===== src/rtl/stream_demux_pkg.sv =====
// Shared types and helpers for the 1-to-4 registered stream demultiplexer.
// No logic of its own; latency and backpressure are defined by its users.
// Used by every file of the block, including the STREAM_DEMUX_STATS_EN counter build.
package stream_demux_pkg;

    localparam int NUM_PORTS = 4;
    localparam int SEL_W     = 2;

    typedef logic [SEL_W-1:0] port_idx_t;

    // Occupancy of a one-entry output slot.
    typedef enum logic {
        SLOT_EMPTY = 1'b0,
        SLOT_FULL  = 1'b1
    } slot_state_t;

    // Saturating increment. The caller passes its all-ones value as max_val,
    // which lets one function serve any counter width up to 32 bits.
    function automatic logic [31:0] sat_inc(input logic [31:0] cnt,
                                            input logic [31:0] max_val);
        logic [31:0] res;
        res = (cnt == max_val) ? cnt : cnt + 32'd1;
        return res;
    endfunction

endpackage


===== src/rtl/stream_demux_1to4_if.sv =====
// Bundle of the demux input stream, per-port output streams and drop strobe.
// No latency; pure wiring.
// Backpressure: in_ready from slave to master, out_ready from master to slave.
interface stream_demux_1to4_if #(
    parameter int DATA_W = 8
);
    import stream_demux_pkg::*;

    logic                          in_valid;
    logic                          in_ready;
    logic [DATA_W-1:0]             in_data;
    port_idx_t                     in_sel;
    logic [NUM_PORTS-1:0]          port_en;
    logic [NUM_PORTS-1:0]          out_valid;
    logic [NUM_PORTS-1:0]          out_ready;
    logic [NUM_PORTS*DATA_W-1:0]   out_data;
    logic                          drop_pulse;

    // Environment side: drives the input stream and the downstream readies.
    modport master (
        output in_valid, in_data, in_sel, port_en, out_ready,
        input  in_ready, out_valid, out_data, drop_pulse
    );

    // Demux side.
    modport slave (
        input  in_valid, in_data, in_sel, port_en, out_ready,
        output in_ready, out_valid, out_data, drop_pulse
    );

endinterface


===== src/rtl/stream_demux_slot.sv =====
// One-entry output register slot (EMPTY/FULL) for a single demux port.
// Latency: a load at edge N is visible as out_valid/dout after edge N.
// Backpressure: holds dout stable while out_valid=1 and out_ready=0; the parent only loads when empty or draining.
module stream_demux_slot
    import stream_demux_pkg::*;
#(
    parameter int DATA_W = 8
) (
    input  logic              clk,
    input  logic              rst_n,
    input  logic              load,
    input  logic [DATA_W-1:0] din,
    input  logic              out_ready,
    output logic              out_valid,
    output logic [DATA_W-1:0] dout
);

    slot_state_t       state_q, state_d;
    logic [DATA_W-1:0] data_q,  data_d;

    // State and data registers; reset empties the slot immediately.
    always_ff @(posedge clk or negedge rst_n) begin
        if (!rst_n) begin
            state_q <= SLOT_EMPTY;
            data_q  <= '0;
        end else begin
            state_q <= state_d;
            data_q  <= data_d;
        end
    end

    // Next state: a load wins over a drain so simultaneous drain+load keeps the slot full.
    always_comb begin
        state_d = state_q;
        data_d  = data_q;
        case (state_q)
            SLOT_EMPTY: begin
                if (load) begin
                    state_d = SLOT_FULL;
                    data_d  = din;
                end
            end
            SLOT_FULL: begin
                if (load) begin
                    data_d = din;
                end else if (out_ready) begin
                    state_d = SLOT_EMPTY;
                end
            end
            default: state_d = SLOT_EMPTY;
        endcase
    end

    assign out_valid = (state_q == SLOT_FULL);
    assign dout      = data_q;

endmodule


===== src/rtl/stream_demux_1to4.sv =====
// Registered 1-to-4 stream demux: steers each accepted beat into one of four one-entry port slots; optional counters under STREAM_DEMUX_STATS_EN.
// Latency: one cycle from input accept to out_valid; drop_pulse one cycle after a dropped beat.
// Backpressure: in_ready follows the addressed port only (combinational from out_ready/port_en); beats to disabled ports are always accepted.
module stream_demux_1to4
    import stream_demux_pkg::*;
#(
    parameter int DATA_W = 8,
    parameter int CNT_W  = 16
) (
    input  logic                       clk,
    input  logic                       rst_n,
    stream_demux_1to4_if.slave         bus
`ifdef STREAM_DEMUX_STATS_EN
    ,
    output logic [NUM_PORTS*CNT_W-1:0] stat_fwd,
    output logic [CNT_W-1:0]           stat_drop
`endif
);

    port_idx_t                          sel;
    logic                               sel_en;
    logic                               sel_vld;
    logic                               sel_rdy;
    logic                               in_ready_w;
    logic                               accept;
    logic                               drop_d, drop_q;
    logic [NUM_PORTS-1:0]               load;
    logic [NUM_PORTS-1:0]               out_valid_w;
    logic [NUM_PORTS-1:0][DATA_W-1:0]   dout_w;

    assign sel     = bus.in_sel;
    assign sel_en  = bus.port_en[sel];
    assign sel_vld = out_valid_w[sel];
    assign sel_rdy = bus.out_ready[sel];

    // A disabled port swallows the beat, so only an enabled, full, stalled slot blocks input.
    assign in_ready_w = ~sel_en | ~sel_vld | sel_rdy;
    assign accept     = bus.in_valid & in_ready_w;
    assign drop_d     = accept & ~sel_en;

    // One-hot load strobe towards the addressed slot, only for enabled ports.
    always_comb begin
        load = '0;
        for (int k = 0; k < NUM_PORTS; k++) begin
            if (accept && sel_en && (sel == port_idx_t'(k))) begin
                load[k] = 1'b1;
            end
        end
    end

    genvar g;
    generate
        for (g = 0; g < NUM_PORTS; g++) begin : g_slot
            stream_demux_slot #(
                .DATA_W   (DATA_W)
            ) u_slot (
                .clk      (clk),
                .rst_n    (rst_n),
                .load     (load[g]),
                .din      (bus.in_data),
                .out_ready(bus.out_ready[g]),
                .out_valid(out_valid_w[g]),
                .dout     (dout_w[g])
            );
        end
    endgenerate

    // Drop strobe register: high for the single cycle after a discarded beat.
    always_ff @(posedge clk or negedge rst_n) begin
        if (!rst_n) begin
            drop_q <= 1'b0;
        end else begin
            drop_q <= drop_d;
        end
    end

    assign bus.in_ready   = in_ready_w;
    assign bus.out_valid  = out_valid_w;
    assign bus.out_data   = dout_w;
    assign bus.drop_pulse = drop_q;

`ifdef STREAM_DEMUX_STATS_EN
    localparam logic [31:0] CNT_MAX = 32'({CNT_W{1'b1}});

    logic [NUM_PORTS-1:0][CNT_W-1:0] fwd_q;
    logic [CNT_W-1:0]                drop_cnt_q;

    // Saturating per-port forward counters and drop counter.
    always_ff @(posedge clk or negedge rst_n) begin
        if (!rst_n) begin
            fwd_q      <= '0;
            drop_cnt_q <= '0;
        end else begin
            for (int k = 0; k < NUM_PORTS; k++) begin
                if (load[k]) begin
                    fwd_q[k] <= CNT_W'(sat_inc(32'(fwd_q[k]), CNT_MAX));
                end
            end
            if (drop_d) begin
                drop_cnt_q <= CNT_W'(sat_inc(32'(drop_cnt_q), CNT_MAX));
            end
        end
    end

    assign stat_fwd  = fwd_q;
    assign stat_drop = drop_cnt_q;
`endif

endmodule


===== src/flat_wrapper.sv =====
// flat-port wrapper written by rule: the top's interface ports become plain ports
module stream_demux_1to4_flat import stream_demux_pkg::*;
#(
    parameter int DATA_W = 8,
    parameter int CNT_W  = 16
)
  (clk, rst_n, bus_in_valid, bus_in_data, bus_in_sel, bus_port_en, bus_out_ready, bus_in_ready, bus_out_valid, bus_out_data, bus_drop_pulse);
  stream_demux_1to4_if #(.DATA_W(DATA_W)) bus_i ();
  input  logic clk;
  input  logic rst_n;
  input wire logic [$bits(bus_i.in_valid)-1:0] bus_in_valid;
  input wire logic [$bits(bus_i.in_data)-1:0] bus_in_data;
  input wire logic [$bits(bus_i.in_sel)-1:0] bus_in_sel;
  input wire logic [$bits(bus_i.port_en)-1:0] bus_port_en;
  input wire logic [$bits(bus_i.out_ready)-1:0] bus_out_ready;
  output wire logic [$bits(bus_i.in_ready)-1:0] bus_in_ready;
  output wire logic [$bits(bus_i.out_valid)-1:0] bus_out_valid;
  output wire logic [$bits(bus_i.out_data)-1:0] bus_out_data;
  output wire logic [$bits(bus_i.drop_pulse)-1:0] bus_drop_pulse;
  assign bus_i.in_valid = bus_in_valid;
  assign bus_i.in_data = bus_in_data;
  assign bus_i.in_sel = bus_in_sel;
  assign bus_i.port_en = bus_port_en;
  assign bus_i.out_ready = bus_out_ready;
  assign bus_in_ready = bus_i.in_ready;
  assign bus_out_valid = bus_i.out_valid;
  assign bus_out_data = bus_i.out_data;
  assign bus_drop_pulse = bus_i.drop_pulse;
  stream_demux_1to4 #(.DATA_W(DATA_W), .CNT_W(CNT_W)) u_core (.clk(clk), .rst_n(rst_n), .bus(bus_i));
endmodule

===== config.mk =====
export PLATFORM = asap7
export DESIGN_NAME = stream_demux_1to4_flat
export DESIGN_NICKNAME = d
export VERILOG_FILES = /design/src/rtl/stream_demux_pkg.sv /design/src/rtl/stream_demux_1to4_if.sv /design/src/rtl/stream_demux_slot.sv /design/src/rtl/stream_demux_1to4.sv /design/src/flat_wrapper.sv
export SDC_FILE = /design/constraint.sdc
export NUM_CORES = 1
export LEC_CHECK = 0
export BUFFER_PORTS_ARGS = -buffer_cell BUFx2_ASAP7_75t_R
export CAP_MARGIN = 20
export CORE_AREA = 2 2 10.8 11
export CORNER = TC
export CTS_BUF_LIST = BUFx8_ASAP7_75t_R
export DETAILED_ROUTE_END_ITERATION = 7
export DIE_AREA = 0 0 12.8 13
export PLACE_DENSITY = 0.58
export SYNTH_ARGS = -nofsm -noshare
export SYNTH_HDL_FRONTEND = slang
export SYNTH_SLANG_ARGS = --single-unit

===== constraint.sdc =====
# times in ps, capacitances in fF
create_clock -name clk -period 680 [get_ports clk]
set_clock_uncertainty 15 [all_clocks]
set_input_delay 68 -clock clk [delete_from_list [all_inputs] [get_ports clk]]
set_output_delay 68 -clock clk [all_outputs]
set_load 0.5 [all_outputs]

After elaboration in Yosys (flattened, before gate mapping)
Index checks and enable logic that the tools add are counted.

Eq/ne operators: 3. Bitwise gates (word level): 10. Magnitude comparators: 1. Reduce and logical (&&, ||, !) cells: 6. Mux-type cells: 30.

Operators with widths (count): $mux 8 (4); $mux 1 (19); $pmux 1 s2 (4); $bmux 1 s2 (3); $not 1->1 (6); $logic_and 1x1->1 (5); $eq 2x2->1 const B (2); $lt 2x3->1 const B (1); $and 1x1->1 (2); $eq 2x1->1 const B (1); $logic_not 2->1 (1); $or 1x1->1 (2).

Logic and storage cells: 59. Register bits after elaboration: 37. Input bits: 21. Output and inout port bits: 38.

Longest topological paths before layout
Gate-level depths: netlist of the first run.

Depth after elaboration: 11. Mapped depth: 7. Mapped depth without buffers: 4.

By module
From an unflattened synthesis of the first run, not the netlist that was laid out.

Cells, all modules: 191. Area, all modules: 26.929 um^2.

By module, submodules not included: stream_demux_slot (sequential area each 3.412 um^2, cells an instance 40, instances 4, area an instance 6.022 um^2); stream_demux_1to4 (sequential area each 0.379 um^2, cells an instance 31, instances 1, area an instance 2.843 um^2).

Least setup slack after synthesis of the first run
Ideal clock, no wire load.

Path type: input -> output. Start point: in bus_in_sel[0]. End point: out bus_in_ready. Arrival: 177.8 ps. Data required time: 597.0 ps. Path slack: 419.2 ps. Path buffers: 1. Cell stages on the path: 5. Cells stage by stage: BUFx6f -> NAND2x1 -> OA211x2 -> AO21x1 -> OR3x1.

Cells in the longest elaborated chain, start to end: 5. Elaborated cells on any way between the ends: 10. Classes of those cells: mux: 6; bitwise: 4.

Ends and longest elaborated chain: start: declaration (line flat_wrapper.sv:13) `input wire logic [$bits(bus_i.in_sel)-1:0] bus_in_sel;`; $bmux 1 s2, on equally long branches (line stream_demux_1to4.sv:32, stream_demux_1to4.sv:33); $mux 1, on equally long branches (line stream_demux_1to4.sv:32, stream_demux_1to4.sv:33); $not 1->1 (line stream_demux_1to4.sv:37) `assign in_ready_w = ~sel_en | ~sel_vld | sel_rdy;`; $or 1x1->1 (line stream_demux_1to4.sv:37); $or 1x1->1 (*) (line stream_demux_1to4.sv:37); end: declaration (line flat_wrapper.sv:16) `output wire logic [$bits(bus_i.in_ready)-1:0] bus_in_ready;`.

Every way passes the cells marked *; elsewhere a longest branch is shown, timed or not. The select of a mux whose other input is x is not followed.

Worst setup path after layout of the first run
Start point: reg u_core.g_slot[0].u_slot.state_q. End point: out bus_in_ready.

Cells in the longest elaborated chain, start to end: 5.

Ends and longest elaborated chain: start: declaration (line stream_demux_slot.sv:18) `slot_state_t state_q, state_d;`; start signal: assignment (line stream_demux_slot.sv:27) `state_q <= state_d;`; $bmux 1 s2 (line stream_demux_1to4.sv:33) `assign sel_vld = out_valid_w[sel];`; $mux 1 (not written as such) (line stream_demux_1to4.sv:33); $not 1->1 (line stream_demux_1to4.sv:37); $or 1x1->1 (2 in series) (line stream_demux_1to4.sv:37).

No other way between the ends. The select of a mux whose other input is x is not followed.

==> summary.md, run 1 <==
| Metric | Value |
|---|---|
| Internal power | 0.127 mW |
| CP most frequent cell | OR3x1 |
| Clk sinks | 37 |
| Compound-gate portion of the synthesized area | 15.0% |
| Top-level I/O count | 59 |
| Max-Cap Viols | 0 |
| Part of the power in registers | 45.2% |
| Crit. End Element | output pin |
| Final period util | 47.8% |
| Simple-gate share of the synthesized area | 17.7% |
| Die height | 13 um |
| Num CTS Buffers | 5 |
| Switching share of power | 28.4% |
| Status | complete, no violations |
| Final nets | 292 |
| Skew-Pair Late Insertion Delay | 47 ps |
| TritonCTS clock tree | done |
| Initial Util | 34.7% |
| Clock Root Buffer | BUFx8 |
| Post-CTS resize count | 0 |
| Num rows | 32 |
| XOR/XNOR Fraction of Synth Area | 0% |
| Final worst setup slack | 355 ps |
| #FFs+latches synth | 37 |
| P per Cell Area | 5320 mW/mm^2 |
| Initial drt markers | 56 |
| Overflow after GRT | 0 |
| Die Wd | 12.8 um |
| Worst path cell trace | OR3x1 -> OA211x2 -> OR3x1 -> BUFx2 |
| Clock tree buffer depth | 2 |
| Antenna Violating Nets Remaining | 0 |
| Critical path startpoint | u_core.g_slot[0].u_slot.out_valid$_DFF_PN0_ |
| Wire per inst | 1.71 um |
| Setup Buffers After CTS | 0 |
| Hold path start | bus_out_ready[0] |
| NetSw | 0.0503 mW |
| RSZ-0062 raised after global routing | no |
| Min Tclk post-route | 325 ps |
| CP bufs+invs | 1 |
| Mapped Area | 26.3 sq um |
| Hold Slack | 19.0 ps |
| Final Hold Viols | 0 |
| Die footprint | 166 sq um |
| Leakage | 21.6 nW |
| Critical path arrival | 242 ps |
| Share of post-route cells with drive strength above 1 | 39.7% |
| Critical path's largest stage delay | 75 ps |
| DR WL M4 | 67 um |
| H-tree Lvls | 2 |
| Reg clk slew, reported paths | 15 ps |
| Post-synthesis adder-cell area fraction | 0% |
| Final Max Slew Viols | 0 |
| Via count | 1,760 |
| Clock power frac | 27.4% |
| Final setup fails | 0 |
| Vias in the first global route | 1,707 |
| M3 routed WL | 225 um |
| Startpoint Class | flop |
| Most frequent cells in the layout | 58 x BUFx2, 44 x INVx1, 37 x DFFASRHQNx1, 37 x TIEHIx1, 27 x NAND2x1 |
| Max-Slew Margin vs Limit | 48.0% |
| Via-to-Cell Ratio | 5.24 |
| Core Area | 75.6 sq um |
| Hold buffers post-CTS | 0 |
| GP Congestion | 0.520 |
| Critical Path Slowest Stage Cell | DFFASRHQNx1 |
| Post-synthesis cell type count | 19 |
| Layout area overhead | 26.8% |
| Setup TNS | 0 ps |
| N_diodes | 0 |
| Post-DP HPWL | 440 um |
| Crit path max fanout | 4 |
| First-pass GRT wire length | 923 um |
| Fmax achieved | 3.07 GHz |
| Min-delay worst type | in2reg |
| Buffers on Ports | 58 |
| Worst Path Required | 597 ps |
| Worst Tran Pin Value | 166 ps |
| Worst-case vdd ir drop | 1350 uV |
| GR Util All Layers | 4.38% |
| DRC viols | 0 |
| Ys Warns | 1 |
| Comb pwr share | 27.4% |
| Final wirelength | 574 um |
| Commonest non-fill, non-tap cell in the layout | BUFx2 |
| Reg-to-Reg Start | u_core.g_slot[0].u_slot.out_valid$_DFF_PN0_ |
| Reg-to-reg slack, setup | 388 ps |
| Largest family of logic cells by synthesized area | simple AND/OR/NAND/NOR gates |
| Seq/Total Area, Yosys | 53.4% |
| Mapped Cells | 181 |
| CP Class | reg2out |
| Largest net degree at the start of global routing | 38 |
| Wire length on M2 | 255 um |
| Place WS | 369 ps |
| DR pass1 iterations | 2 |
| Avg Inst Size Synth | 0.145 sq um |
| Delay-heaviest family, CP | flip-flops |
## per-stage QoR
stage | total power, mW | instances | util, % | cell area (sq um)
2_1_floorplan | 0.111 | 217 | - | 27.8
3_3_place_gp | 0.131 | 328 | 42.7 | 32.3
3_5_place_dp | 0.131 | 328 | 42.7 | 32.3
4_1_cts | 0.180 | 336 | 44.1 | 33.3
5_1_grt | 0.185 | 336 | 44.1 | 33.3
6_report | 0.177 | 336 | 44.1 | 33.3
## synth_stat cells (all sizes together)
cell,n,area (sq um)
OAI21,2,0.233
OR2,3,0.262
OA21,26,2.65
AND5,1,0.292
DFFASRHQN,37,14.0
OR3,3,0.262
TIEHI,1,0.0437
OR5,3,0.350
BUF,11,1.66
AND2,8,0.700
AO21,8,0.700
NAND2,28,2.51
NOR2,3,0.262
OA211,3,0.350
INV,44,1.95
## flip-flops by register name, summed over array words and instances, names as in the netlist
signal                          count
u_core.bus.drop_pulse               1
u_core.g_slot.u_slot.dout          32
u_core.g_slot.u_slot.out_valid      4
## final timing paths
check                      depth (start not counted)                                           to
setup / recovery                                   4                                 bus_in_ready
hold / removal                                     2  u_core.g_slot[0].u_slot.out_valid$_DFF_PN0_
setup reg to reg                                   4  u_core.g_slot[0].u_slot.dout[4]$_DFFE_PN0P_
hold reg to reg                                    1  u_core.g_slot[0].u_slot.out_valid$_DFF_PN0_
max in group asynchronous                          1  u_core.g_slot[1].u_slot.dout[4]$_DFFE_PN0P_
min in group asynchronous                          1  u_core.g_slot[0].u_slot.dout[5]$_DFFE_PN0P_
## cell type report
| cell class | instances | area (sq um) |
|---|---|---|
| inverters | 44 | 1.95 |
| clock inverters | 3 | 0.160 |
| fillers | 446 | 42.3 |
| flip-flops and latches | 37 | 14.0 |
| clock buffers | 5 | 0.875 |
| repair buffers | 58 | 4.23 |
| well taps | 64 | 1.87 |
| multi-input cells | 88 | 8.57 |
| tie cells | 37 | 1.62 |
## layer usage
metal / GRT usage, % / vias to the layer above / share of wire [%]
M3: 7.20 / 106 / 39
M4: 2.76 / 25 / 12
M7: 0 / - / 0
M2: 10.4 / 943 / 44
M6: 0 / 0 / 0
M5: 1.24 / 0 / 4.5
M1: - / 686 / -
## logic make-up (layout without fill, tap and decap cells)
kind of cell | Yosys count | after routing
flip-flops | 37 | 37
AO/OA/AOI/OAI | 39 | 39
AND/OR/NAND/NOR | 49 | 49
buffers and inverters | 55 | 110
other | 1 | 37
## power groups by stage
| stage | clock (mW) | combinational, mW | sequential, mW |
|---|---|---|---|
| after CTS | 0.0495 | 0.0499 | 0.0803 |
| after global placement | 0 | 0.0492 | 0.0816 |
| final | 0.0486 | 0.0485 | 0.0802 |
| after floorplan | 0 | 0.0304 | 0.0805 |
| after detailed placement | 0 | 0.0497 | 0.0815 |
| after global routing | 0.0517 | 0.0526 | 0.0810 |
Power figures use the tool's default switching activity.
==> run 2: changes to the inputs <==
- clock period: 680 -> 335 ps (I/O delays scaled with it)
==> run 2 against run 1 <==
The run now ends with negative hold slack unresolved. Die area unchanged. Sequential power grew 100%. Clock power grew 110%. Via count up 4.8%. Critical endpoint unchanged. Highest routed layer unchanged. Register-to-register slack worse by 320 ps. Cell area increased by 4.4%. First-iteration DRC count grew 27%. Core utilization grew 1.9 points. Critical path depth is the same.
==> summary.md, run 2 (synthesized netlist as in run 1, its figures left out) <==
| Metric | Value |
|---|---|
| Final wirelength | 587 um (+2.3%) |
| Core Area | 75.6 sq um (unchanged) |
| Startpoint Class | flop |
| Dpl cells | 332 (+1.2%) |
| Cell Count, Final, Fillers Out | 354 (+5.4%) |
| Num rows | 32 (unchanged) |
| Reg-to-reg slack, setup | 65 ps (-323 ps) |
| TritonCTS clock tree | done |
| Final instance area | 34.8 sq um (+4.4%) |
| RSZ-0062 raised after global routing | no |
| Min-delay worst type | in2async |
| Most frequent cells in the layout | 72 x BUFx2, 43 x INVx1, 37 x DFFASRHQNx1, 37 x TIEHIx1, 27 x NAND2x1 |
| Final setup fails | 0 (unchanged) |
| Max-Slew Margin vs Limit | 48.1% (about the same) |
| Via count | 1,845 (+4.8%) |
| Wire per inst | 1.66 um (-2.9%) |
| Final Max Slew Viols | 0 (unchanged) |
| Min Tclk post-route | 291 ps |
| Clock tree buffer depth | 2 (unchanged) |
| FF+latch area | 14.0 sq um (unchanged) |
| Placed Area | 32.7 sq um (+1.3%) |
| M3 routed WL | 245 um (+8.9%) |
| Fmax achieved | 3.43 GHz |
| Reg-to-Reg Start | u_core.g_slot[2].u_slot.out_valid$_DFF_PN0_ |
| Post-DP HPWL | 457 um (+3.8%) |
| Crit. End Element | output pin |
| Top-level I/O count | 59 (unchanged) |
| Worst Path Required | 287 ps (-310 ps) |
| Critical Path Slowest Stage Cell | DFFASRHQNx1 |
| Largest net degree at the start of global routing | 38 (unchanged) |
| Delay-heaviest family, CP | flip-flops |
| Final period util | 86.9% |
| FF-to-FF path depth | 5 (+1) |
| Die footprint | 166 sq um (unchanged) |
| Die height | 13 um (unchanged) |
| Hold buffers post-CTS | 14 (+14) |
| Max reg flops | 32 (unchanged) |
| Num CTS Buffers | 5 (unchanged) |
| P per Cell Area | 10,500 mW/mm^2 (+98%) |
| Violated checks | negative hold slack |
| First-pass GRT wire length | 934 um (+1.2%) |
| Design Power | 0.366 mW (+110%) |
| Wire length on M2 | 243 um (-4.7%) |
| Worst Tran Pin Value | 166 ps (-0.145 ps) |
| Overflow after GRT | 0 (unchanged) |
| DR WL M4 | 73 um (+9.0%) |
| GP Congestion | 0.524 (+0.77%) |
| Status | complete, but fails checks |
| Critical path arrival | 243 ps (about the same) |
| Initial Util | 34.7% (unchanged) |
| CP most frequent cell | OR3x1 |
| Clk sinks | 37 (unchanged) |
| Hold Slack | -1.57 ps (-20.5 ps) |
| Via-to-Cell Ratio | 5.21 (-0.50%) |
| Leakage | 23.6 nW (+9.1%) |
| Skew-Pair Late Insertion Delay | 47 ps (about the same) |
| Final worst setup slack | 43.8 ps (-311 ps) |
| CP Class | reg2out |
| Setup TNS | 0 ps (unchanged) |
| Clock Root Buffer | BUFx8 |
| Core Util, Final | 46.0% (+1.9 points) |
| Commonest non-fill, non-tap cell in the layout | BUFx2 |
| Vias in the first global route | 1,783 (+4.5%) |
| Worst-case vdd ir drop | 2190 uV (+62%) |
| Initial drt markers | 71 (+27%) |
| CP bufs+invs | 1 (unchanged) |
| Worst path cell trace | OR3x1 -> OA211x2 -> OR3x1 -> BUFx2 |
| Antenna Violating Nets Remaining | 0 (unchanged) |
| Final Hold Viols | 4 (+4) |
| Reg clk slew, reported paths | 16 ps (about the same) |
| Max-Cap Viols | 0 (unchanged) |
| Area of the multi-input gates | 8.57 sq um (unchanged) |
| Post-CTS resize count | 0 (unchanged) |
| Worst R2R End | u_core.g_slot[2].u_slot.dout[0]$_DFFE_PN0P_ |
| Layout area overhead | 32.4% |
| Final nets | 310 (+6.2%) |
| Setup Buffers After CTS | 0 (unchanged) |
| H-tree Lvls | 2 (unchanged) |
| DR pass1 iterations | 3 (+1) |
| Filler cells | 437 (-2.0%) |
| Critical path's largest stage delay | 74 ps (about the same) |
| Crit path max fanout | 4 (unchanged) |
| GR Util All Layers | 4.41% (+0.025 points) |
| Die Wd | 12.8 um (unchanged) |
| N_diodes | 0 (unchanged) |
| Place WS | 68.5 ps (-300 ps) |
| Buffers on Ports | 58 (unchanged) |
| Share of post-route cells with drive strength above 1 | 43.8% (+4.1 points) |
| DRC viols | 0 (unchanged) |
-- run 2: metal layers --
metal	vias to the layer above	global-route usage [%]	share of wire [%]
M1	722	-	-
M2	986	9.69	41
M3	111	7.97	42
M4	26	2.69	12
M5	0	1.31	4.3
M6	0	0	0
M7	-	0	0
-- run 2: final cells by class --
class | count | area share (%)
clock buffer | 5 | 2.52
timing repair buffer | 76 | 16.3
multi-input combinational | 88 | 24.7
tap | 64 | 5.37
inverter | 44 | 5.62
tie | 37 | 4.65
clock inverter | 3 | 0.587
sequential | 37 | 40.3
-- run 2: worst max-delay path by stage --
stage	from	to	slack [ps]	cells after the start
2_1_floorplan	u_core.g_slot[0].u_slot.out_valid$_DFF_PN0_	u_core.g_slot[0].u_slot.dout[6]$_DFFE_PN0P_	90	6
3_3_place_gp	u_core.g_slot[2].u_slot.out_valid$_DFF_PN0_	u_core.g_slot[2].u_slot.dout[1]$_DFFE_PN0P_	74	5
3_5_place_dp	u_core.g_slot[2].u_slot.out_valid$_DFF_PN0_	u_core.g_slot[2].u_slot.dout[0]$_DFFE_PN0P_	68	5
4_1_cts	u_core.g_slot[0].u_slot.out_valid$_DFF_PN0_	bus_in_ready	43	4
5_1_grt	u_core.g_slot[0].u_slot.out_valid$_DFF_PN0_	bus_in_ready	38	4
6_report	u_core.g_slot[0].u_slot.out_valid$_DFF_PN0_	bus_in_ready	44	4
-- run 2: worst reg2reg max path, stage delays in order (launching register included) --
cell and delay (ps):
DFFASRHQNx1 72, NOR2x1 19, OR5x1 73, BUFx6f 37, NAND2x1 14, OA21x2 23
-- run 2: power by group --
| part | internal (mW) | total (mW) | switching, mW |
|---|---|---|---|
| combinational | 0.0608 | 0.102 | 0.0408 |
| sequential | 0.147 | 0.163 | 0.0162 |
| clock | 0.0538 | 0.102 | 0.0480 |
| total | 0.261 | 0.366 | 0.105 |
